The PDK used here is IHP SG13G2 with a modified .lib file: the timing, capacitance and power values were changed, while the .lef, .gds and wire RC files are unchanged. All results below are for the modified .lib, and differ from what the original PDK gives.

[src/rtl/instr_fetch_queue.sv]
// Fetch stage: owns the fetch PC, issues in-order word requests to instruction
// memory and buffers returned words with their PCs until decode pops them.
// A redirect flushes the queue. Responses that are still in flight for flushed
// requests are counted in drop_cnt and discarded when they arrive.
module instr_fetch_queue #(
  parameter int unsigned       DATA_W   = 32,
  parameter int unsigned       DEPTH    = 4,
  parameter logic [DATA_W-1:0] RESET_PC = '0
) (
  input  logic              clock,
  input  logic              reset,
  output logic              imem_req_valid,
  input  logic              imem_req_ready,
  output logic [DATA_W-1:0] imem_req_addr,
  input  logic              imem_rsp_valid,
  input  logic [DATA_W-1:0] imem_rsp_data,
  input  logic              redirect_valid,
  input  logic [DATA_W-1:0] redirect_pc,
  output logic              out_valid,
  input  logic              out_ready,
  output logic [DATA_W-1:0] out_pc,
  output logic [DATA_W-1:0] out_instr
);

  localparam int unsigned PTR_W = (DEPTH > 1) ? $clog2(DEPTH) : 1;
  localparam int unsigned CNT_W = PTR_W + 1;
  localparam int unsigned SUM_W = CNT_W + 1;

  localparam logic [DATA_W-1:0] ALIGN_MASK = ~DATA_W'(3);
  localparam logic [DATA_W-1:0] PC_STEP    = DATA_W'(4);
  localparam logic [SUM_W-1:0]  DEPTH_SUM  = SUM_W'(DEPTH);

  // Queue storage: PC is written at request accept, the word at response
  logic [DATA_W-1:0] pc_q    [DEPTH];
  logic [DATA_W-1:0] instr_q [DEPTH];
  logic [DEPTH-1:0]  filled_q;

  // head: oldest entry, tail: next slot to allocate, fill: oldest unfilled
  logic [PTR_W-1:0]  head_q;
  logic [PTR_W-1:0]  tail_q;
  logic [PTR_W-1:0]  fill_q;

  logic [CNT_W-1:0]  alloc_cnt;
  logic [CNT_W-1:0]  unfilled_cnt;
  logic [CNT_W-1:0]  drop_cnt;

  logic [DATA_W-1:0] fetch_pc_q;
  // Holds off requests during the first cycle after reset
  logic              run_q;

  logic              head_filled_c;
  logic              accept_c;
  logic              pop_c;
  logic              fill_c;
  logic              discard_c;
  logic [SUM_W-1:0]  outstanding_c;
  logic [SUM_W-1:0]  pending_c;
  logic [CNT_W-1:0]  drop_next_c;

  // Handshake decode, output muxing and post-redirect drop count
  always_comb begin
    head_filled_c  = filled_q[head_q];
    outstanding_c  = SUM_W'(alloc_cnt) + SUM_W'(drop_cnt);
    imem_req_valid = run_q & ~redirect_valid & (outstanding_c < DEPTH_SUM);
    imem_req_addr  = fetch_pc_q;
    accept_c       = imem_req_valid & imem_req_ready;
    out_valid      = head_filled_c & ~redirect_valid;
    pop_c          = out_valid & out_ready;
    out_pc         = head_filled_c ? pc_q[head_q]    : '0;
    out_instr      = head_filled_c ? instr_q[head_q] : '0;
    discard_c      = imem_rsp_valid & (drop_cnt != '0);
    fill_c         = imem_rsp_valid & (drop_cnt == '0) & (unfilled_cnt != '0);
    // Every request still owed a response becomes a drop; one arriving now is
    // consumed by the redirect cycle itself.
    pending_c      = SUM_W'(drop_cnt) + SUM_W'(unfilled_cnt);
    if (imem_rsp_valid && (pending_c != '0)) begin
      pending_c = pending_c - SUM_W'(1);
    end
    drop_next_c    = CNT_W'(pending_c);
  end

  // Queue, pointers, counters and fetch PC; redirect overrides everything
  always_ff @(posedge clock or posedge reset) begin
    if (reset) begin
      for (int i = 0; i < DEPTH; i++) begin
        pc_q[i]    <= '0;
        instr_q[i] <= '0;
      end
      filled_q     <= '0;
      head_q       <= '0;
      tail_q       <= '0;
      fill_q       <= '0;
      alloc_cnt    <= '0;
      unfilled_cnt <= '0;
      drop_cnt     <= '0;
      fetch_pc_q   <= RESET_PC & ALIGN_MASK;
      run_q        <= 1'b0;
    end else begin
      run_q <= 1'b1;
      if (redirect_valid) begin
        filled_q     <= '0;
        head_q       <= '0;
        tail_q       <= '0;
        fill_q       <= '0;
        alloc_cnt    <= '0;
        unfilled_cnt <= '0;
        drop_cnt     <= drop_next_c;
        fetch_pc_q   <= redirect_pc & ALIGN_MASK;
      end else begin
        if (accept_c) begin
          pc_q[tail_q]     <= fetch_pc_q;
          filled_q[tail_q] <= 1'b0;
          tail_q           <= PTR_W'(tail_q + PTR_W'(1));
          fetch_pc_q       <= fetch_pc_q + PC_STEP;
        end
        if (fill_c) begin
          instr_q[fill_q]  <= imem_rsp_data;
          filled_q[fill_q] <= 1'b1;
          fill_q           <= PTR_W'(fill_q + PTR_W'(1));
        end
        if (pop_c) begin
          filled_q[head_q] <= 1'b0;
          head_q           <= PTR_W'(head_q + PTR_W'(1));
        end
        if (discard_c) begin
          drop_cnt <= drop_cnt - CNT_W'(1);
        end
        alloc_cnt    <= alloc_cnt + CNT_W'(accept_c) - CNT_W'(pop_c);
        unfilled_cnt <= unfilled_cnt + CNT_W'(accept_c) - CNT_W'(fill_c);
      end
    end
  end

endmodule

[config.mk]
export PLATFORM = ihp-sg13g2
export DESIGN_NAME = instr_fetch_queue
export DESIGN_NICKNAME = d
export VERILOG_FILES = /design/src/rtl/instr_fetch_queue.sv
export SDC_FILE = /design/constraint.sdc
export NUM_CORES = 1
export LEC_CHECK = 0
export BUFFER_PORTS_ARGS = -buffer_cell sg13g2_buf_4
export CAP_MARGIN = 20
export CORE_ASPECT_RATIO = 1.1
export CORE_MARGIN = 24
export CORE_UTILIZATION = 46
export CTS_CLUSTER_DIAMETER = 200
export CTS_CLUSTER_SIZE = 4
export DETAILED_ROUTE_END_ITERATION = 8
export GPL_TIMING_DRIVEN = 0
export HOLD_SLACK_MARGIN = 0.15
export LIB_FILES = /design/modified/sg13g2_stdcell_typ_1p20V_25C.lib
export PLACE_DENSITY = 0.78
export REMOVE_ABC_BUFFERS = 1
export SLEW_MARGIN = 20
export SYNTH_ARGS = -nofsm -noshare
export SYNTH_HDL_FRONTEND = slang
export SYNTH_SLANG_ARGS = --single-unit
[constraint.sdc]
create_clock -name clock -period 4.7 [get_ports clock]
set_clock_uncertainty 0.1 [all_clocks]
set_input_delay 0.235 -clock clock [delete_from_list [all_inputs] [get_ports clock]]
set_output_delay 0.235 -clock clock [all_outputs]
set_load 0.005 [all_outputs]
[ihp-sg13g2_excerpts/config.mk]
# From ihp-sg13g2/config.mk (excerpt)
# A value set with ?= is a default, which the design's own settings replace.
export DONT_USE_CELLS += \
sg13g2_lgcp_1 \
sg13g2_sighold \
sg13g2_slgcp_1 \
sg13g2_dfrbp_2
export IO_PLACER_V ?= Metal2
export IO_PLACER_H ?= Metal3
export CORE_MARGIN ?= 17.5
export PLACE_DENSITY ?= 0.65
export MIN_ROUTING_LAYER    ?= Metal2
export MAX_ROUTING_LAYER    ?= Metal5
[ihp-sg13g2_excerpts/tech.lef]
# From ihp-sg13g2/lef/sg13g2_tech.lef (excerpt)
LAYER Metal2
  TYPE ROUTING ;
  DIRECTION VERTICAL ;
  PITCH 0.48 ;
  WIDTH 0.20 ;
END Metal2
LAYER Metal3
  TYPE ROUTING ;
  DIRECTION HORIZONTAL ;
  PITCH 0.42 ;
  WIDTH 0.20 ;
END Metal3
LAYER Metal4
  TYPE ROUTING ;
  DIRECTION VERTICAL ;
  PITCH 0.48 ;
  WIDTH 0.20 ;
END Metal4
LAYER Metal5
  TYPE ROUTING ;
  DIRECTION HORIZONTAL ;
  PITCH 0.42 ;
  WIDTH 0.20 ;
END Metal5
# From ihp-sg13g2/lef/sg13g2_stdcell.lef (excerpt)
SITE CoreSite
  CLASS CORE ;
  SIZE 0.48 BY 3.78 ;
END CoreSite
[ihp-sg13g2_excerpts/setRC.tcl]
# From ihp-sg13g2/setRC.tcl (excerpt)
# kohm/um and pF/um, for estimates until the routed wires are extracted.
set_layer_rc -layer Metal2 -resistance 2.53519E-03 -capacitance 1.69121E-04
set_layer_rc -layer Metal3 -resistance 1.54329E-03 -capacitance 1.82832E-04
set_layer_rc -layer Metal4 -resistance 6.31424E-04 -capacitance 1.66454E-04
set_layer_rc -layer Metal5 -resistance 6.84051E-04 -capacitance 8.57431E-05
set_wire_rc -signal -resistance 2.07259E-03 -capacitance 1.73072E-04
set_wire_rc -clock -resistance 2.48603E-03 -capacitance 1.44812E-04
[ihp-sg13g2_excerpts/modified/cells.lib]
/* modified .lib (not the original values) */
/* Excerpt of the modified library that the flow read. It holds, for a selection of cell families,
   the type with the most total area after synthesis (run 1). Some cells of the worst setup path
   after layout (run 1) are included. Delay tables are given for some arcs of that path, cut to the
   rows and columns near its slews and loads. Where several tables fit an arc's edges, the slowest
   sets its delay; tables that set no delay on this path are left out. Further tables are examples,
   with their first few index points only. Other cells, attributes and tables are omitted. */
/* /design/modified/sg13g2_stdcell_typ_1p20V_25C.lib (modified) */
library (sg13g2_stdcell_typ_1p20V_25C) {
  delay_model : table_lookup;
  capacitive_load_unit (1,pf);
  leakage_power_unit : "1pW";
  time_unit : "1ns";
  voltage_unit : "1V";
  nom_voltage : 1.2;
  power_lut_template (POWER_7x7ds1) {
    variable_1 : input_transition_time;
    variable_2 : total_output_net_capacitance;
  }
  lu_table_template (TIMING_DELAY_7x7ds1) {
    variable_1 : input_net_transition;
    variable_2 : total_output_net_capacitance;
  }
  power_lut_template (passive_POWER_7x1ds1) {
    variable_1 : input_transition_time;
  }
  cell (sg13g2_a21oi_1) {
    area : 9.072;
    cell_leakage_power : 95.0159;
    pin (Y) {
      direction : "output";
      function : "!((A1*A2)+B1)";
      timing () {
        related_pin : "A1";
        timing_sense : negative_unate;
        timing_type : combinational;
        cell_rise (TIMING_DELAY_7x7ds1) {
          index_1 ("0.0186, 0.0966, 0.174");
          index_2 ("0.001, 0.0234");
          values ( \
            "0.0431574, 0.164407", \
            "0.066836, 0.194269", \
            "0.0797977, 0.219376" \
          );
        }
      }
    }
    pin (A1) {
      direction : "input";
      capacitance : 0.00304406;
      rise_capacitance : 0.00301578;
      fall_capacitance : 0.00307234;
    }
    pin (A2) {
      direction : "input";
      capacitance : 0.00307998;
      rise_capacitance : 0.00312678;
      fall_capacitance : 0.00303319;
    }
    pin (B1) {
      direction : "input";
      capacitance : 0.00290707;
      rise_capacitance : 0.00297829;
      fall_capacitance : 0.00283587;
    }
  }
  cell (sg13g2_and2_1) {
    area : 9.072;
    cell_leakage_power : 156.875;
    pin (X) {
      direction : "output";
      function : "(A*B)";
      internal_power () {
        related_pin : "B";
        rise_power (POWER_7x7ds1) {
          index_1 ("0.0186, 0.0966, 0.174");
          index_2 ("0.001, 0.0234, 0.039");
          values ( \
            "0.00667488, 0.00701866, 0.00702067", \
            "0.00646429, 0.00677204, 0.00685432", \
            "0.00642592, 0.00668246, 0.00671215" \
          );
        }
      }
    }
    pin (A) {
      direction : "input";
      capacitance : 0.00193235;
      rise_capacitance : 0.00193372;
      fall_capacitance : 0.00193096;
    }
    pin (B) {
      direction : "input";
      capacitance : 0.00192745;
      rise_capacitance : 0.00196802;
      fall_capacitance : 0.00188688;
    }
  }
  cell (sg13g2_and4_1) {
    area : 14.5152;
    pin (X) {
      direction : "output";
      function : "(A*B*C*D)";
      timing () {
        related_pin : "B";
        timing_sense : positive_unate;
        timing_type : combinational;
        cell_rise (TIMING_DELAY_7x7ds1) {
          index_1 ("0.0186, 0.0966");
          index_2 ("0.0234, 0.039");
          values ( \
            "0.16653, 0.202053", \
            "0.190031, 0.225927" \
          );
        }
      }
    }
    pin (A) {
      direction : "input";
      capacitance : 0.00180103;
      rise_capacitance : 0.00179086;
      fall_capacitance : 0.00181119;
    }
    pin (B) {
      direction : "input";
      capacitance : 0.0018968;
      rise_capacitance : 0.001923;
      fall_capacitance : 0.0018706;
    }
    pin (C) {
      direction : "input";
      capacitance : 0.0018933;
      rise_capacitance : 0.00192658;
      fall_capacitance : 0.00186003;
    }
    pin (D) {
      direction : "input";
      capacitance : 0.00189935;
      rise_capacitance : 0.0019398;
      fall_capacitance : 0.0018589;
    }
  }
  cell (sg13g2_buf_1) {
    area : 7.2576;
    cell_leakage_power : 185.333;
    pin (X) {
      direction : "output";
      function : "A";
    }
    pin (A) {
      direction : "input";
      capacitance : 0.00203705;
      rise_capacitance : 0.00206346;
      fall_capacitance : 0.00201065;
    }
  }
  cell (sg13g2_buf_4) {
    area : 14.5152;
    pin (X) {
      direction : "output";
      function : "A";
      timing () {
        related_pin : "A";
        timing_sense : positive_unate;
        timing_type : combinational;
        cell_fall (TIMING_DELAY_7x7ds1) {
          index_1 ("0.0186, 0.0966");
          index_2 ("0.001, 0.0936");
          values ( \
            "0.0337201, 0.0683888", \
            "0.0539164, 0.0891297" \
          );
        }
      }
    }
    pin (A) {
      direction : "input";
      capacitance : 0.00333193;
      rise_capacitance : 0.00347328;
      fall_capacitance : 0.0031906;
    }
  }
  cell (sg13g2_dfrbpq_1) {
    area : 48.9888;
    cell_leakage_power : 536.042;
    pin (Q) {
      direction : "output";
      function : "IQ";
      timing () {
        related_pin : "CLK";
        timing_sense : non_unate;
        timing_type : rising_edge;
        cell_rise (TIMING_DELAY_7x7ds1) {
          index_1 ("0.0186, 0.0966, 0.174");
          index_2 ("0.001, 0.0234");
          values ( \
            "0.115671, 0.163951", \
            "0.143473, 0.192179", \
            "0.162468, 0.211085" \
          );
        }
      }
    }
    pin (CLK) {
      direction : "input";
      capacitance : 0.00249271;
      rise_capacitance : 0.00267242;
      fall_capacitance : 0.00228306;
      internal_power () {
        rise_power (passive_POWER_7x1ds1) {
          index_1 ("0.0186, 0.0966");
          values ( \
            "0.00706995, 0.00682272" \
          );
        }
      }
    }
    pin (D) {
      direction : "input";
      capacitance : 0.00127766;
      rise_capacitance : 0.00126858;
      fall_capacitance : 0.00128675;
    }
    pin (RESET_B) {
      direction : "input";
      capacitance : 0.00457799;
      rise_capacitance : 0.00458693;
      fall_capacitance : 0.00457054;
    }
    ff (IQ,IQN) {
      clear : "RESET_B'";
      clocked_on : "CLK";
      next_state : "D";
    }
  }
  cell (sg13g2_inv_1) {
    area : 5.4432;
    cell_leakage_power : 61.7431;
    pin (Y) {
      direction : "output";
      function : "!(A)";
      timing () {
        related_pin : "A";
        timing_sense : negative_unate;
        timing_type : combinational;
        cell_rise (TIMING_DELAY_7x7ds1) {
          index_1 ("0.0186, 0.0966");
          index_2 ("0.001, 0.0234, 0.039");
          values ( \
            "0.0148066, 0.0611258, 0.0922586", \
            "0.02868, 0.0917129, 0.124086" \
          );
        }
      }
    }
    pin (A) {
      direction : "input";
      capacitance : 0.00212191;
      rise_capacitance : 0.00216021;
      fall_capacitance : 0.00208363;
    }
  }
  cell (sg13g2_mux2_1) {
    area : 18.144;
    cell_leakage_power : 357.192;
    pin (X) {
      direction : "output";
      function : "(!S*A0)+(S*A1)";
      timing () {
        related_pin : "S";
        timing_sense : negative_unate;
        timing_type : combinational;
        when : "(A0 * !A1)";
        cell_fall (TIMING_DELAY_7x7ds1) {
          index_1 ("0.0966, 0.174, 0.3294");
          index_2 ("0.001, 0.0234");
          values ( \
            "0.0997554, 0.138038", \
            "0.112094, 0.150309", \
            "0.129794, 0.168063" \
          );
        }
      }
      internal_power () {
        related_pin : "S";
        rise_power (POWER_7x7ds1) {
          index_1 ("0.0186, 0.0966, 0.174");
          index_2 ("0.001, 0.0234");
          values ( \
            "0.0056276, 0.00586357", \
            "0.00557097, 0.00579497", \
            "0.00555162, 0.00573173" \
          );
        }
      }
    }
    pin (A0) {
      direction : "input";
      capacitance : 0.00225225;
      rise_capacitance : 0.00228664;
      fall_capacitance : 0.00221784;
    }
    pin (A1) {
      direction : "input";
      capacitance : 0.00233653;
      rise_capacitance : 0.00237079;
      fall_capacitance : 0.00230228;
    }
    pin (S) {
      direction : "input";
      capacitance : 0.00409075;
      rise_capacitance : 0.00412824;
      fall_capacitance : 0.00405326;
    }
  }
  cell (sg13g2_nand2_1) {
    area : 7.2576;
    cell_leakage_power : 127.556;
    pin (Y) {
      direction : "output";
      function : "!(A*B)";
    }
    pin (A) {
      direction : "input";
      capacitance : 0.0031168;
      rise_capacitance : 0.00316185;
      fall_capacitance : 0.00307176;
    }
    pin (B) {
      direction : "input";
      capacitance : 0.00321637;
      rise_capacitance : 0.00334371;
      fall_capacitance : 0.00308902;
    }
  }
  cell (sg13g2_nand2_2) {
    area : 10.8864;
    pin (Y) {
      direction : "output";
      function : "!(A*B)";
      timing () {
        related_pin : "B";
        timing_sense : negative_unate;
        timing_type : combinational;
        cell_fall (TIMING_DELAY_7x7ds1) {
          index_1 ("0.0966, 0.174");
          index_2 ("0.001, 0.0468, 0.078");
          values ( \
            "0.0292513, 0.086778, 0.121054", \
            "0.0360704, 0.102869, 0.138698" \
          );
        }
      }
    }
    pin (A) {
      direction : "input";
      capacitance : 0.00603895;
      rise_capacitance : 0.00613896;
      fall_capacitance : 0.00593895;
    }
    pin (B) {
      direction : "input";
      capacitance : 0.00617018;
      rise_capacitance : 0.00642849;
      fall_capacitance : 0.00591187;
    }
  }
  cell (sg13g2_nor2_1) {
    area : 7.2576;
    cell_leakage_power : 82.0943;
    pin (Y) {
      direction : "output";
      function : "!(A+B)";
      timing () {
        related_pin : "B";
        timing_sense : negative_unate;
        timing_type : combinational;
        cell_rise (TIMING_DELAY_7x7ds1) {
          index_1 ("0.0186, 0.0966, 0.174");
          index_2 ("0.001, 0.0234");
          values ( \
            "0.0187852, 0.0889785", \
            "0.0309087, 0.10769", \
            "0.0374573, 0.125318" \
          );
        }
      }
    }
    pin (A) {
      direction : "input";
      capacitance : 0.0026758;
      rise_capacitance : 0.00265072;
      fall_capacitance : 0.00270088;
    }
    pin (B) {
      direction : "input";
      capacitance : 0.00256877;
      rise_capacitance : 0.00263364;
      fall_capacitance : 0.0025039;
    }
  }
  cell (sg13g2_o21ai_1) {
    area : 9.072;
    cell_leakage_power : 121.574;
    pin (Y) {
      direction : "output";
      function : "!((A1+A2)*B1)";
      timing () {
        related_pin : "A1";
        timing_sense : negative_unate;
        timing_type : combinational;
        cell_rise (TIMING_DELAY_7x7ds1) {
          index_1 ("0.0186, 0.0966");
          index_2 ("0.001, 0.0234, 0.039");
          values ( \
            "0.0327523, 0.109577, 0.162182", \
            "0.0467207, 0.125456, 0.178199" \
          );
        }
      }
    }
    pin (A1) {
      direction : "input";
      capacitance : 0.0028321;
      rise_capacitance : 0.00290991;
      fall_capacitance : 0.00275429;
    }
    pin (A2) {
      direction : "input";
      capacitance : 0.0028061;
      rise_capacitance : 0.00296313;
      fall_capacitance : 0.00264907;
    }
    pin (B1) {
      direction : "input";
      capacitance : 0.00269609;
      rise_capacitance : 0.00277168;
      fall_capacitance : 0.0026205;
    }
  }
  cell (sg13g2_or3_1) {
    area : 12.7008;
    cell_leakage_power : 135.335;
    pin (X) {
      direction : "output";
      function : "(A+B+C)";
      timing () {
        related_pin : "A";
        timing_sense : positive_unate;
        timing_type : combinational;
        cell_rise (TIMING_DELAY_7x7ds1) {
          index_1 ("0.0186, 0.0966");
          index_2 ("0.001, 0.0234");
          values ( \
            "0.0490629, 0.10047", \
            "0.0801359, 0.131843" \
          );
        }
      }
    }
    pin (A) {
      direction : "input";
      capacitance : 0.00267206;
      rise_capacitance : 0.00268295;
      fall_capacitance : 0.00266117;
    }
    pin (B) {
      direction : "input";
      capacitance : 0.00260346;
      rise_capacitance : 0.00264131;
      fall_capacitance : 0.00256561;
    }
    pin (C) {
      direction : "input";
      capacitance : 0.00247517;
      rise_capacitance : 0.00257437;
      fall_capacitance : 0.00237598;
    }
  }
  cell (sg13g2_tiehi) {
    area : 7.2576;
    cell_leakage_power : 45.2916;
    pin (L_HI) {
      direction : "output";
      function : "1";
    }
  }
  cell (sg13g2_xnor2_1) {
    area : 14.5152;
    cell_leakage_power : 266.831;
    pin (Y) {
      direction : "output";
      function : "!(A^B)";
      timing () {
        related_pin : "A";
        timing_sense : non_unate;
        timing_type : combinational;
        cell_rise (TIMING_DELAY_7x7ds1) {
          index_1 ("0.0186, 0.0966, 0.174");
          index_2 ("0.001, 0.0234");
          values ( \
            "0.0369893, 0.126762", \
            "0.0557177, 0.148636", \
            "0.0673521, 0.16753" \
          );
        }
      }
    }
    pin (A) {
      direction : "input";
      capacitance : 0.00601532;
      rise_capacitance : 0.00605083;
      fall_capacitance : 0.0059798;
    }
    pin (B) {
      direction : "input";
      capacitance : 0.00544449;
      rise_capacitance : 0.00546728;
      fall_capacitance : 0.0054217;
    }
  }
}
# results with the modified .lib
* Yosys cells after proc, flatten, opt, wreduce, memory -nomap -nowiden
Index checks and enable logic that the tools add are counted.
Word-level totals: bits in writable memories 0, bits of input ports 70, word-level logic and storage cells 115, flip-flop bits (word level) 308, output and inout port bits 98, bits in read-only memories 0, bits in latches 0, memories 0
Cells by class: $mul 0, equal/unequal tests 0, bitwise operators 17, $add $sub $neg 12, shifts and indexed selects 0, reduce and logical (&&, ||, !) cells 16, order comparisons 12, div/mod/pow operators 0, muxes and demuxes 41
Operator list (count):
- two-way mux 32 bit | 10
- bitwise mux 128 bit | 2
- binary-select mux 32 bit (select 2 bit) | 2
- demux 32 bit (select 2 bit) | 2
- adder 32 x 3 -> 32 bit (second input constant) | 1
- two-way mux 4 bit | 6
- two-way mux 3 bit | 5
- two-way mux 2 bit | 6
- >= comparator 3 bit (second input constant) | 3
- < comparator 2 x 3 -> 1 bit (second input constant) | 3
- inverter 2 -> 3 bit | 3
- adder 3 x 3 -> 4 bit | 2
- bitwise AND 1 bit | 8
- bitwise AND 4 bit | 2
- inverter 4 bit | 2
- nonzero test 2 bit | 4
- adder 2 x 1 -> 2 bit (second input constant) | 3
- adder 3 x 1 -> 3 bit | 2
- demux 1 bit (select 2 bit) | 3
- >= comparator 2 x 1 -> 1 bit (second input constant) | 3
- logical AND 1 bit | 6
- < comparator 3 x 1 -> 1 bit (second input constant) | 2
- nonzero test 3 bit | 2
- subtractor 3 x 1 -> 3 bit | 2
- 9 further kinds | 14

* Logic depth before layout (Yosys ltp)
Gate-level depths: netlist (run 1).
depth after elaboration 14, gate-level depth with buffers 10, depth with buffers taken out 5

* Worst setup path after synthesis (run 1)
Ideal clock, no wire load.
path type input to register, from in imem_rsp_valid, to reg instr_q[0] (netlist bit), data required time 4.514 ns, setup slack 3.725 ns, path buffers 4, arrival 0.788 ns, setup time 0.086 ns, cell stages on the path 9, cell sequence buf_2 > nand2b_1 > nor3_2 > and2_1 > buf_2 > and3_1 > buf_8 > buf_16 > mux2_1
Between the ends: word-level cells in the longest chain between the ends 3
RTL lines:
- from (decl) | line 15 | input logic imem_rsp_valid,
- bitwise AND 1 bit (2 in series) | line 72 | fill_c = imem_rsp_valid & (drop_cnt == '0) & (unfilled_cnt != '0);
- AND reduction 2 bit (no source line)
- to (signal, indexed assignment) | line 117 | instr_q[fill_q] <= imem_rsp_data;
- to (decl) | line 35 | logic [DATA_W-1:0] instr_q [DEPTH];
Every way passes these cells. A chain may end at the register's enable or synchronous reset.

* Final worst setup path (run 1)
from in redirect_valid, to reg pc_q[117] (netlist bit)
Between the ends: word-level cells in the longest chain between the ends 5
RTL lines:
- from (decl) | line 17 | input logic redirect_valid,
- inverter 1 bit (no source line) (*)
- bitwise AND 1 bit (2 in series) | line 64 | imem_req_valid = run_q & ~redirect_valid & (outstanding_c < DEPTH_SUM);
- bitwise AND 1 bit | line 66 | accept_c = imem_req_valid & imem_req_ready;
- AND reduction 2 bit (no source line) (*)
- to (signal, indexed assignment) | line 111 | pc_q[tail_q] <= fetch_pc_q;
- to (decl) | line 34 | logic [DATA_W-1:0] pc_q [DEPTH];
Mark *: on every way between the ends. The rest lies on a longest branch, timed or not.

* Cells and area after synthesis (run 1), for the excerpt's cell types
Cells by type:
- dfrbpq_1 | count 298, total area 14598.7 um^2
- mux2_1 | count 239, total area 4336.4 um^2
- and2_1 | count 77, total area 698.5 um^2
- buf_1 | count 68, total area 493.5 um^2
- nand2_1 | count 58, total area 420.9 um^2
- o21ai_1 | count 45, total area 408.2 um^2
- xnor2_1 | count 11, total area 159.7 um^2
- nor2_1 | count 21, total area 152.4 um^2
- a21oi_1 | count 15, total area 136.1 um^2
- buf_4 | count 8, total area 116.1 um^2
- and4_1 | count 7, total area 101.6 um^2
- or3_1 | count 8, total area 101.6 um^2
- inv_1 | count 18, total area 98.0 um^2
- nand2_2 | count 1, total area 10.9 um^2
- tiehi | count 1, total area 7.3 um^2
- types not in the excerpt (23) | count 257, total area 4715.2 um^2
- total | count 1132, total area 26555.1 um^2

* Worst setup path after layout (run 1), arc by arc
Loads are pin plus wire capacitance. Wire resistance can move a delay away from a plain table lookup.
Start of the path: path type input to register, arrival at the input port 0.2350 ns
Arcs:
- dlygate4sd3_1 | timing arc A->X, edges fall->fall, wire delay to the input 0.0000 ns, input transition 0.0001 ns, fanout 1, load capacitance 0.0036 pF, arc delay 0.1932 ns, output arrival 0.4283 ns
- buf_4 | timing arc A->X, edges fall->fall, wire delay to the input 0.0000 ns, input transition 0.0209 ns, fanout 2, load capacitance 0.0174 pF, arc delay 0.0403 ns, output arrival 0.4686 ns
- buf_1 | timing arc A->X, edges fall->fall, wire delay to the input 0.0003 ns, input transition 0.0149 ns, fanout 4, load capacitance 0.0291 pF, arc delay 0.0638 ns, output arrival 0.5326 ns
- buf_1 | timing arc A->X, edges fall->fall, wire delay to the input 0.0009 ns, input transition 0.0519 ns, fanout 8, load capacitance 0.0389 pF, arc delay 0.0844 ns, output arrival 0.6179 ns
- nor2_1 | timing arc B->Y, edges fall->rise, wire delay to the input 0.0001 ns, input transition 0.0678 ns, fanout 3, load capacitance 0.0126 pF, arc delay 0.0648 ns, output arrival 0.6828 ns
- and4_1 | timing arc B->X, edges rise->rise, wire delay to the input 0.0001 ns, input transition 0.0654 ns, fanout 3, load capacitance 0.0272 pF, arc delay 0.1892 ns, output arrival 0.8721 ns
- buf_1 | timing arc A->X, edges rise->rise, wire delay to the input 0.0005 ns, input transition 0.1011 ns, fanout 8, load capacitance 0.0555 pF, arc delay 0.1290 ns, output arrival 1.0017 ns
- nand2_2 | timing arc B->Y, edges rise->fall, wire delay to the input 0.0002 ns, input transition 0.1245 ns, fanout 5, load capacitance 0.0417 pF, arc delay 0.0849 ns, output arrival 1.0868 ns
- nor3_2 | timing arc C->Y, edges fall->rise, wire delay to the input 0.0010 ns, input transition 0.0762 ns, fanout 1, load capacitance 0.0089 pF, arc delay 0.0530 ns, output arrival 1.1408 ns
- buf_1 | timing arc A->X, edges rise->rise, wire delay to the input 0.0002 ns, input transition 0.0513 ns, fanout 4, load capacitance 0.0322 pF, arc delay 0.0830 ns, output arrival 1.2240 ns
- buf_1 | timing arc A->X, edges rise->rise, wire delay to the input 0.0003 ns, input transition 0.0740 ns, fanout 8, load capacitance 0.0706 pF, arc delay 0.1455 ns, output arrival 1.3698 ns
- mux2_1 | timing arc S->X, edges rise->fall, wire delay to the input 0.0004 ns, input transition 0.1572 ns, fanout 1, load capacitance 0.0039 pF, arc delay 0.1144 ns, output arrival 1.4846 ns
- dlygate4sd3_1 | timing arc A->X, edges fall->fall, wire delay to the input 0.0000 ns, input transition 0.0216 ns, fanout 1, load capacitance 0.0033 pF, arc delay 0.1991 ns, output arrival 1.6837 ns
At the end point: arrival 1.6838 ns, data required time 4.6969 ns, setup slack 3.0131 ns

# results with the modified .lib
==> results_dict.tcl, run 1 <==
set metrics [dict create \
    run_status "finished with violations" \
    failed_checks "max-fanout violations" \
    worst_pin_slew_ns 0.291 \
    grt_setup_unrepaired "no" \
    fillers 2223 \
    total_power_uw 6990 \
    core.rowCount 66 \
    crit_path_launch_type "primary input" \
    criticalPathCategory "primary input to register" \
    globalRoute.totalOverflow 0 \
    clockBufferDepth 3 \
    post-route-drc-count 0 \
    routed-via-count 11995 \
    post_synth_inst_count 1132 \
    post_route_metal2_wirelength_mm 38.0 \
    layout_min_cycle_time_ns 1.69 \
    grt_pass1_wl_mm 101 \
    antenna-diode-count 0 \
    tap_cells 0 \
    post-route-util 0.677 \
    cts-htree-levels 4 \
    cp.required_ns 4.70 \
    synthDistinctLibCells 38 \
    power_per_cell_area_nw_per_um2 181 \
    number_of_input_and_output_port_buffers_inserted 161 \
    route.metal4.wl_mm 3.04 \
    grt_start_max_net_pins 17 \
    ant_nets 0 \
    post_drt_via_cell_ratio 6.75 \
    wl_per_cell_um 38.9 \
    numClockSinks 298 \
    clock_tree_from_tritoncts "done" \
    drive_above_1_share 0.150 \
    worst_ep_arrival_time_ns 1.68 \
    detailedRoute.firstIterationViolations 900 \
    postCtsSetupBuffers 0 \
    syn_to_final_growth_pct 45.5 \
    ys_warn_count 1 \
    endpoint_kind_of_the_worst_setup_timing_path "register" \
    finalCritPeriodShare 0.359 \
    place.detailed.hpwl_mm 41.8 \
    worst-path-max-fanout 8 \
    synth_area_sq_um 26600 \
    core_sq_um 57100 \
    hp-class "register to register" \
    portion_of_the_post_synthesis_area_used_by_sequential_elements 0.550 \
    overall_die_height_um 300 \
    worstSkewPairLatency_ns 0.19 \
    cts_made_buffers 92 \
    crit_start "redirect_valid" \
    place_congestion 0.533 \
    io_pins 168 \
    grt_util_all_layers 0.107 \
    wl_metal3_mm 28.1 \
    slew_violations 0 \
    placed_cells 1343 \
    grt_pass1_vias 12222 \
    vdd.ir_drop.worst_mv 4.80 \
    final-setup-viol-count 0 \
    postSynthRegisterBits 298 \
    floorplan.die_area_sq_um 83100 \
    report.final.hold_viol_count 0 \
    die_width_um 277 \
    detail_route.first_pass.iterations 4 \
    layout_net_count 1842 \
    syn_avg_cell_area_sq_um 23.5 \
    rr_startpoint "drop_cnt[0]" \
    fanout_violations 1 \
    slew_headroom 0.884 \
    finalNonFillerCells 1776 \
    drt_wl_total_mm 69.1 \
    initial_antenna_violation_count 0 \
    drv_cap 0 \
    clockRootBuffer "sg13g2_buf_8" \
    power.leakage_uw 1.68 \
    timing.fmax_mhz 593 \
    start_util 0.465 \
    worst_setup_hold_path_clk_slew_ns 0.01 \
    timing.hold.worst.start "filled_q[2]" \
]
worst max-delay path, cell delays in order:
cell and delay (ns):
sg13g2_dlygate4sd3_1 0.19, sg13g2_buf_4 0.04, sg13g2_buf_1 0.06, sg13g2_buf_1 0.08
sg13g2_nor2_1 0.06, sg13g2_and4_1 0.19, sg13g2_buf_1 0.13, sg13g2_nand2_2 0.08
sg13g2_nor3_2 0.05, sg13g2_buf_1 0.08, sg13g2_buf_1 0.15, sg13g2_mux2_1 0.11
sg13g2_dlygate4sd3_1 0.20
area by class of cell:
| class | count | area [sq um] | share of cell area |
|---|---|---|---|
| sequential | 298 | 14600 | 0.378 |
| multi-input combinational | 691 | 10500 | 0.271 |
| timing repair buffer | 666 | 9040 | 0.234 |
| clock buffer | 97 | 4380 | 0.113 |
| inverter | 18 | 98.0 | 0.00254 |
| tie | 5 | 36.3 | 0.000939 |
| clock inverter | 1 | 7.26 | 0.000188 |
power by group:
group	switching (uW)	internal (uW)
sequential	130	2530
combinational	368	615
clock	1030	2320
total	1530	5460
through the flow:
stage               worst slack (ns)  hold slack (ns)  area (sq um)  TNS, ns
floorplan                       1.08           0.0703         25200        0
global placement              -0.264           0.0753         27600   -45.06
detailed placement              3.21           0.0803         28800        0
CTS                             3.11            0.112         37900        0
global route                    2.98            0.151         38600        0
finish                          3.01            0.135         38600        0
cell usage after synthesis:
library cell | instances | area (sq um)
sg13g2_a21o_1 | 6 | 76.2
sg13g2_a21oi_1 | 15 | 136
sg13g2_a21oi_2 | 2 | 29.0
sg13g2_a221oi_1 | 2 | 29.0
sg13g2_a22oi_1 | 12 | 130
sg13g2_and2_1 | 77 | 699
sg13g2_and3_1 | 4 | 50.8
sg13g2_and4_1 | 7 | 102
sg13g2_and4_2 | 1 | 16.3
sg13g2_buf_1 | 68 | 494
sg13g2_buf_16 | 4 | 181
sg13g2_buf_2 | 31 | 281
sg13g2_buf_4 | 8 | 116
sg13g2_buf_8 | 12 | 283
sg13g2_dfrbpq_1 | 298 | 14600
sg13g2_inv_1 | 18 | 98.0
sg13g2_mux2_1 | 239 | 4340
sg13g2_mux4_1 | 63 | 2400
sg13g2_nand2_1 | 58 | 421
sg13g2_nand2_2 | 1 | 10.9
sg13g2_nand2b_1 | 12 | 109
sg13g2_nand3_1 | 27 | 245
sg13g2_nand3b_1 | 6 | 76.2
sg13g2_nand4_1 | 24 | 261
sg13g2_nor2_1 | 21 | 152
sg13g2_nor2b_1 | 13 | 118
sg13g2_nor3_1 | 13 | 118
sg13g2_nor3_2 | 2 | 32.7
sg13g2_nor4_1 | 8 | 87.1
sg13g2_nor4_2 | 1 | 21.8
sg13g2_o21ai_1 | 45 | 408
sg13g2_or2_1 | 5 | 45.4
sg13g2_or3_1 | 8 | 102
sg13g2_or4_1 | 2 | 29.0
sg13g2_tiehi | 1 | 7.26
sg13g2_tielo | 1 | 7.26
sg13g2_xnor2_1 | 11 | 160
sg13g2_xor2_1 | 6 | 87.1
worst paths after layout:
kind | to | slack (ns) | cells after the start
setup / recovery | pc_q[117] | 3.01 | 13
hold / removal | filled_q[2] | 0.14 | 2
setup reg to reg | instr_q[22] | 3.16 | 10
hold reg to reg | filled_q[2] | 0.14 | 2
max in group asynchronous | pc_q[41] | 3.88 | 6
min in group asynchronous | pc_q[82] | 0.24 | 3
routing by layer:
layer,vias to the layer above,share of wire,GRT usage
Metal1,5660,-,-
Metal2,5941,0.55,0.285
Metal3,394,0.41,0.151
Metal4,0,0.044,0.00508
Metal5,-,0,0
registers in the layout (all words and copies together) (netlist names):
register and count:
instr_q 128, run_q 1, unfilled_cnt 3, drop_cnt 3
imem_req_addr 30, filled_q 4, head_q 2, tail_q 2
pc_q 120, fill_q 2, alloc_cnt 3
layout by cell type, fill, tap and decap left out, types with 2 or more instances in the layout:
cell | Yosys | final
sg13g2_nand3b_1 | 6 | 6
sg13g2_and4_1 | 7 | 7
sg13g2_mux4_1 | 63 | 63
sg13g2_xnor2_1 | 11 | 11
sg13g2_mux2_1 | 239 | 239
sg13g2_nor2b_1 | 13 | 13
sg13g2_a221oi_1 | 2 | 2
sg13g2_a22oi_1 | 12 | 12
sg13g2_dlygate4sd3_1 | 0 | 335
sg13g2_and3_1 | 4 | 4
sg13g2_or4_1 | 2 | 2
sg13g2_nor2_1 | 21 | 21
sg13g2_a21o_1 | 6 | 6
sg13g2_nand2_1 | 58 | 58
sg13g2_nor3_2 | 2 | 2
sg13g2_nand4_1 | 24 | 24
sg13g2_nor4_1 | 8 | 8
sg13g2_a21oi_1 | 15 | 15
sg13g2_nor3_1 | 13 | 13
sg13g2_buf_4 | 8 | 161
sg13g2_or2_1 | 5 | 5
sg13g2_or3_1 | 8 | 8
sg13g2_and2_1 | 77 | 77
sg13g2_xor2_1 | 6 | 6
sg13g2_buf_1 | 68 | 170
sg13g2_a21oi_2 | 2 | 2
sg13g2_buf_16 | 4 | 96
sg13g2_inv_1 | 18 | 18
sg13g2_o21ai_1 | 45 | 45
sg13g2_nand2b_1 | 12 | 12
sg13g2_tielo | 1 | 4
sg13g2_dfrbpq_1 | 298 | 298
sg13g2_nand3_1 | 27 | 27
cells by family after synthesis:
kind of cell / count (synthesis) / share of synthesized area
buffers and inverters: 141 / 0.0547
flip-flops: 298 / 0.550
multiplexers: 302 / 0.254
XOR/XNOR: 17 / 0.00929
other: 2 / 0.000547
AND/OR/NAND/NOR: 290 / 0.102
AO/OA/AOI/OAI: 82 / 0.0305
timing repair:
action                    in CTS  in global routing
hold endpoints to repair     290                 46
hold buffers                 289                 46
gates resized for setup        0                  0
Power figures use the tool's default switching activity.
==> inputs of run 2 (changes only) <==
clock period = 1.6 ns   (was 4.7 ns; I/O delays follow)
# results with the modified .lib
==> run 2 against run 1 <==
The flow still finishes with violations (max-fanout violations). Clock power increased to 2.9 times the previous value. Non-clock buffer count increased by 91. Via count increased by 7.0%. Die area unchanged. Hold slack improved by 0.0018 ns. Final area increased by 3.8%. Final cell count increased by 5.1%. Core utilization increased by 2.6 points. Sequential share of layout area decreased by 1.4 points. Sequential cell count unchanged. Sequential power increased to 2.9 times the previous value. Critical path depth decreased by 5. Critical path type is now register to register. Largest cell class unchanged. Largest power group unchanged.
==> results_dict.tcl, run 2 (synthesized netlist as in run 1, its figures left out) <==
set metrics [dict create \
    crit_chain "nand3_1 > nor4_1 > buf_1 > and3_1 > a22oi_1 > dlygate4sd3_1 > o21ai_1 > dlygate4sd3_1" \
    tap_cells 0 \
    pwr-share-seq 0.377 \
    clockRootBuffer "sg13g2_buf_8" \
    power_per_cell_area_nw_per_um2 516 \
    finalCritPeriodShare 0.980 \
    detailedRoute.firstIterationViolations 891 \
    fanout_violations 1 \
    finalNonFillerCells 1867 \
    worstSkewPairLatency_ns 0.19 \
    grt_util_all_layers 0.107 \
    post_drt_via_cell_ratio 6.88 \
    core_sq_um 57100 \
    io_pins 168 \
    globalRoute.totalOverflow 0 \
    worst-path-max-fanout 8 \
    worst_pin_slew_ns 0.306 \
    grt_pass1_wl_mm 102 \
    criticalPathCategory "register to register" \
    preCtsSetupSlack_ns 0.112 \
    worst_setup_hold_path_clk_slew_ns 0.01 \
    ant_nets 0 \
    die_width_um 277 \
    failed_checks "max-fanout violations" \
    cpMostUsedCell "sg13g2_dlygate4sd3_1" \
    largest_register_ff_count 128 \
    post-route-util 0.703 \
    overall_die_height_um 300 \
    sw_frac 0.221 \
    clockBufferDepth 3 \
    vdd.ir_drop.worst_mv 11.3 \
    final_worst_path_setup_slack_ns 0.0326 \
    syn_to_final_growth_pct 51.1 \
    slew_violations 0 \
    layout.cells.most_common "sg13g2_dlygate4sd3_1" \
    drive_above_1_share 0.142 \
    report.final.hold_viol_count 0 \
    endpoint_kind_of_the_worst_setup_timing_path "register" \
    floorplan.die_area_sq_um 83100 \
    layout_net_count 1933 \
    wl_per_cell_um 38.9 \
    routed-via-count 12839 \
    grt_start_max_net_pins 17 \
    clock_tree_from_tritoncts "done" \
    cts_made_buffers 92 \
    postCtsResizedCells 0 \
    initial_antenna_violation_count 0 \
    largest_register "instr_q" \
    holdWs_ns 0.137 \
    p_int_uw 16100 \
    post_route_metal2_wirelength_mm 40.1 \
    detail_route.first_pass.iterations 5 \
    layout_min_cycle_time_ns 1.57 \
    seqCellArea_sq_um 14600 \
    place.detailed.hpwl_mm 41.8 \
    antenna-diode-count 0 \
    route.metal4.wl_mm 3.51 \
    start_util 0.465 \
    multi_input_comb_area_sq_um 10500 \
    most-common-layout-cells "sg13g2_dlygate4sd3_1, sg13g2_dfrbpq_1, sg13g2_mux2_1" \
    maxUsedRoutingLayer "Metal5" \
    power.leakage_uw 1.68 \
    placed_cells 1343 \
    net-switching-power_uw 4570 \
    postCtsSetupBuffers 0 \
    number_of_input_and_output_port_buffers_inserted 161 \
    cts-htree-levels 4 \
    power.combinational.fraction 0.147 \
    numClockSinks 298 \
    final-setup-viol-count 0 \
    grt_pass1_vias 12436 \
    worst_ep_arrival_time_ns 1.57 \
    max_stage_delay_ns 0.27 \
    power.clock.fraction 0.476 \
    crit_path_launch_type "register" \
    wl_metal3_mm 29.0 \
    hp-class "register to register" \
    drv_cap 0 \
    place_congestion 0.533 \
    slew_headroom 0.878 \
    critPathSlowestCell "sg13g2_nor4_1" \
    timing.fmax_mhz 638 \
    cp.required_ns 1.60 \
    fillers 2076 \
    run_status "finished with violations" \
    drt_wl_total_mm 72.7 \
    grt_setup_unrepaired "no" \
    core.rowCount 66 \
    post-route-drc-count 0 \
]
## run 2: cell types whose count changed in the layout (fill, tap and decap cells not counted), sizes merged
| cell | previous run | this run |
|---|---|---|
| dlygate4sd3 | 335 | 426 |
## run 2: cell type report
type                       instances  area share
clock buffer                      97       0.109
tie                                5    0.000904
multi-input combinational        691       0.261
sequential                       298       0.364
clock inverter                     1    0.000181
inverter                          18     0.00244
timing repair buffer             757       0.262
## run 2: worst paths after layout
kind                                        from                end  slack (ns)  cells after the start
worst max-delay path            imem_req_addr[7]  imem_req_addr[29]        0.03                      8
worst min-delay path                 filled_q[1]        filled_q[1]        0.14                      2
worst max register to register  imem_req_addr[7]  imem_req_addr[29]        0.03                      8
worst min register to register       filled_q[1]        filled_q[1]        0.14                      2
max in group asynchronous                  reset           pc_q[41]        0.74                      7
min in group asynchronous                  reset           pc_q[82]        0.29                      4
## run 2: repair_timing
| action | 4_1_cts | 5_1_grt |
|---|---|---|
| hold buffers | 290 | 136 |
| setup endpoints to repair | 0 | 0 |
| hold endpoints to repair | 298 | 130 |
## run 2: power groups by stage
| stage | Clock (uW) | Sequential (uW) | Combinational (uW) |
|---|---|---|---|
| global placement | 0 | 7950 | 1470 |
| floorplan | 0 | 7780 | 1050 |
| finish | 9860 | 7810 | 3040 |
| CTS | 9740 | 7790 | 2190 |
| detailed placement | 0 | 7820 | 1680 |
| global route | 10200 | 7890 | 3260 |
## run 2: critical path: cells and delay by family, from the launching register on
family	cells	cell delay (ns)
buffers and inverters	3	0.56
AND/OR/NAND/NOR	3	0.55
flip-flops	1	0.20
AO/OA/AOI/OAI	2	0.09
## run 2: per-layer routing
| layer | GRT usage | up-vias |
|---|---|---|
| Metal1 | - | 5835 |
| Metal2 | 0.287 | 6466 |
| Metal3 | 0.153 | 536 |
| Metal4 | 0.00280 | 2 |
| Metal5 | 0 | - |
## run 2: stage by stage
step / total power [uW] / setup TNS, ns / area [sq um]
3_3_place_gp: 9430 / -1066.81 / 27600
2_1_floorplan: 8830 / -563.00 / 25200
4_1_cts: 19700 / 0 / 37900
3_5_place_dp: 9500 / 0 / 28800
6_report: 20700 / 0 / 40100
5_1_grt: 21300 / 0 / 40100
==> inputs of run 3 (changes only) <==
SETUP_SLACK_MARGIN = 0.15   (was not set)
# results with the modified .lib
==> run 3 against run 2 <==
The flow still finishes with violations (max-fanout violations). Sequential cell count stayed put. Worst setup slack improved by 0.092 ns. Global-route usage fell by 0.17 points. Sequential power barely moved. Critical path depth up 4. Fmax increased by 6.3%. Hold slack improved by 0.0034 ns. Final area rose by 0.14%.
==> results_dict.tcl, run 3 (synthesized netlist as in run 1, its figures left out) <==
set metrics [dict create \
    run_status "finished with violations" \
    routed-via-count 12859 \
    globalRoute.totalOverflow 0 \
    gr-max-usage-layer "Metal2" \
    grt_pass1_vias 12369 \
    worst_setup_hold_path_clk_slew_ns 0.01 \
    clockRootBuffer "sg13g2_buf_8" \
    failed_checks "max-fanout violations" \
    grt.metal2_usage 0.280 \
    overall_die_height_um 300 \
    layout.cells.most_common "sg13g2_dlygate4sd3_1" \
    io_pins 168 \
    layout_min_cycle_time_ns 1.48 \
    wl_per_cell_um 40.0 \
    clock_tree_from_tritoncts "done" \
    cts_made_buffers 92 \
    floorplan.die_area_sq_um 83100 \
    vdd.ir_drop.worst_mv 8.86 \
    largest_register "instr_q" \
    drv_cap 0 \
    cts-htree-levels 4 \
    grt.metal4_usage 0.00337 \
    post-route-util 0.704 \
    wl_metal3_mm 29.6 \
    drive_above_1_share 0.147 \
    antenna-diode-count 0 \
    cp.required_ns 1.60 \
    grt_setup_unrepaired "yes" \
    fanout_violations 1 \
    numClockSinks 298 \
    worstSkewPairLatency_ns 0.19 \
    tap_cells 0 \
    die_width_um 277 \
    report.final.hold_viol_count 0 \
    syn_to_final_growth_pct 51.4 \
    initial_antenna_violation_count 0 \
    largest_register_ff_count 128 \
    endpoint_kind_of_the_worst_setup_timing_path "register" \
    slew_violations 0 \
    most-common-layout-cells "sg13g2_dlygate4sd3_1, sg13g2_dfrbpq_1, sg13g2_mux2_1" \
    slew_headroom 0.886 \
    start_util 0.465 \
    setup-tns-final_ns 0 \
    layout_net_count 1935 \
    grt_pass1_wl_mm 100 \
    post_route_metal2_wirelength_mm 40.9 \
    criticalPathCategory "primary input to register" \
    core.rowCount 66 \
    crit_path_launch_type "primary input" \
    route.metal4.wl_mm 4.32 \
    post-route-drc-count 0 \
    grt_start_max_net_pins 17 \
    worst_pin_slew_ns 0.286 \
    core_sq_um 57100 \
    globalRoutemetal3Util 0.152 \
    power_per_cell_area_nw_per_um2 517 \
    finalCritPeriodShare 0.922 \
    post_drt_via_cell_ratio 6.88 \
    power.leakage_uw 1.67 \
    detailedRoute.firstIterationViolations 1029 \
    postCtsSetupBuffers 0 \
    total_power_uw 20800 \
    number_of_input_and_output_port_buffers_inserted 161 \
    holdWs_ns 0.140 \
    clockBufferDepth 3 \
    worst_ep_arrival_time_ns 1.47 \
    place_congestion 0.533 \
    drt_wl_total_mm 74.9 \
    detail_route.first_pass.iterations 5 \
    hp-class "register to register" \
    place.detailed.hpwl_mm 41.8 \
    final-setup-viol-count 0 \
    grt_util_all_layers 0.105 \
    timing.fmax_mhz 678 \
    ant_nets 0 \
    worst-path-max-fanout 8 \
]
==> run 3: cell types whose count changed in the layout (fill, tap and decap cells not counted) <==
cell and change:
sg13g2_dlygate4sd3_1 +2, sg13g2_nor4_2 +1, sg13g2_nor4_1 -1, sg13g2_buf_2 +7, sg13g2_and4_2 +1, sg13g2_and4_1 -1
sg13g2_buf_1 -7
==> run 3: timing repair <==
action,4_1_cts,5_1_grt
gates resized for setup,3,6
hold buffers,289,139
endpoints found under the hold margin,298,129
setup endpoints to repair,2,10
pin swaps,0,0
==> run 3: cell type report <==
type / instances / area (sq um)
Sequential cell: 298 / 14600
Clock buffer: 97 / 4380
Inverter: 18 / 98.0
Timing Repair Buffer: 759 / 10600
Clock inverter: 1 / 7.26
Multi-Input combinational cell: 691 / 10500
Fill cell: 2068 / 16900
Tie cell: 5 / 36.3
==> run 3: metal layers <==
layer   part of all wire  up-vias
Metal3              0.40      565
Metal2              0.55     6445
Metal5           0.00055        -
Metal1                 -     5841
Metal4             0.058        8
==> run 3: final timing paths <==
path                                      from        end  slack, ns  cells past startpoint
worst min register to register       fill_q[1]  fill_q[1]       0.14                      2
min in group asynchronous                reset   pc_q[82]       0.28                      4
worst max-delay path            redirect_valid   pc_q[22]       0.12                     12
worst max register to register     drop_cnt[2]   pc_q[22]       0.20                      9
worst min-delay path                 fill_q[1]  fill_q[1]       0.14                      2
max in group asynchronous                reset   pc_q[41]       0.75                      7
==> run 3: through the flow <==
stage | instance area [sq um] | setup slack, ns | cells
2_1_floorplan | 25200 | -1.86 | 1012
6_report | 40200 | 0.125 | 1869
4_1_cts | 37900 | 0.171 | 1730
3_3_place_gp | 27600 | -3.21 | 1173
5_1_grt | 40200 | 0.0938 | 1869
3_5_place_dp | 28800 | 0.112 | 1343
==> run 3: report_power, final <==
group	switching, uW	internal, uW
Sequential	412	7420
Clock	3060	6820
Combinational	1170	1880
Total	4640	16100
==> run 3: worst max-delay path, cell delays in order <==
cell	delay (ns)
sg13g2_dlygate4sd3_1	0.19
sg13g2_buf_4	0.04
sg13g2_buf_1	0.06
sg13g2_buf_1	0.09
sg13g2_nor2_1	0.07
sg13g2_and4_2	0.18
sg13g2_buf_1	0.10
sg13g2_nand4_1	0.12
sg13g2_buf_1	0.13
sg13g2_buf_1	0.11
sg13g2_mux2_1	0.09
sg13g2_dlygate4sd3_1	0.20
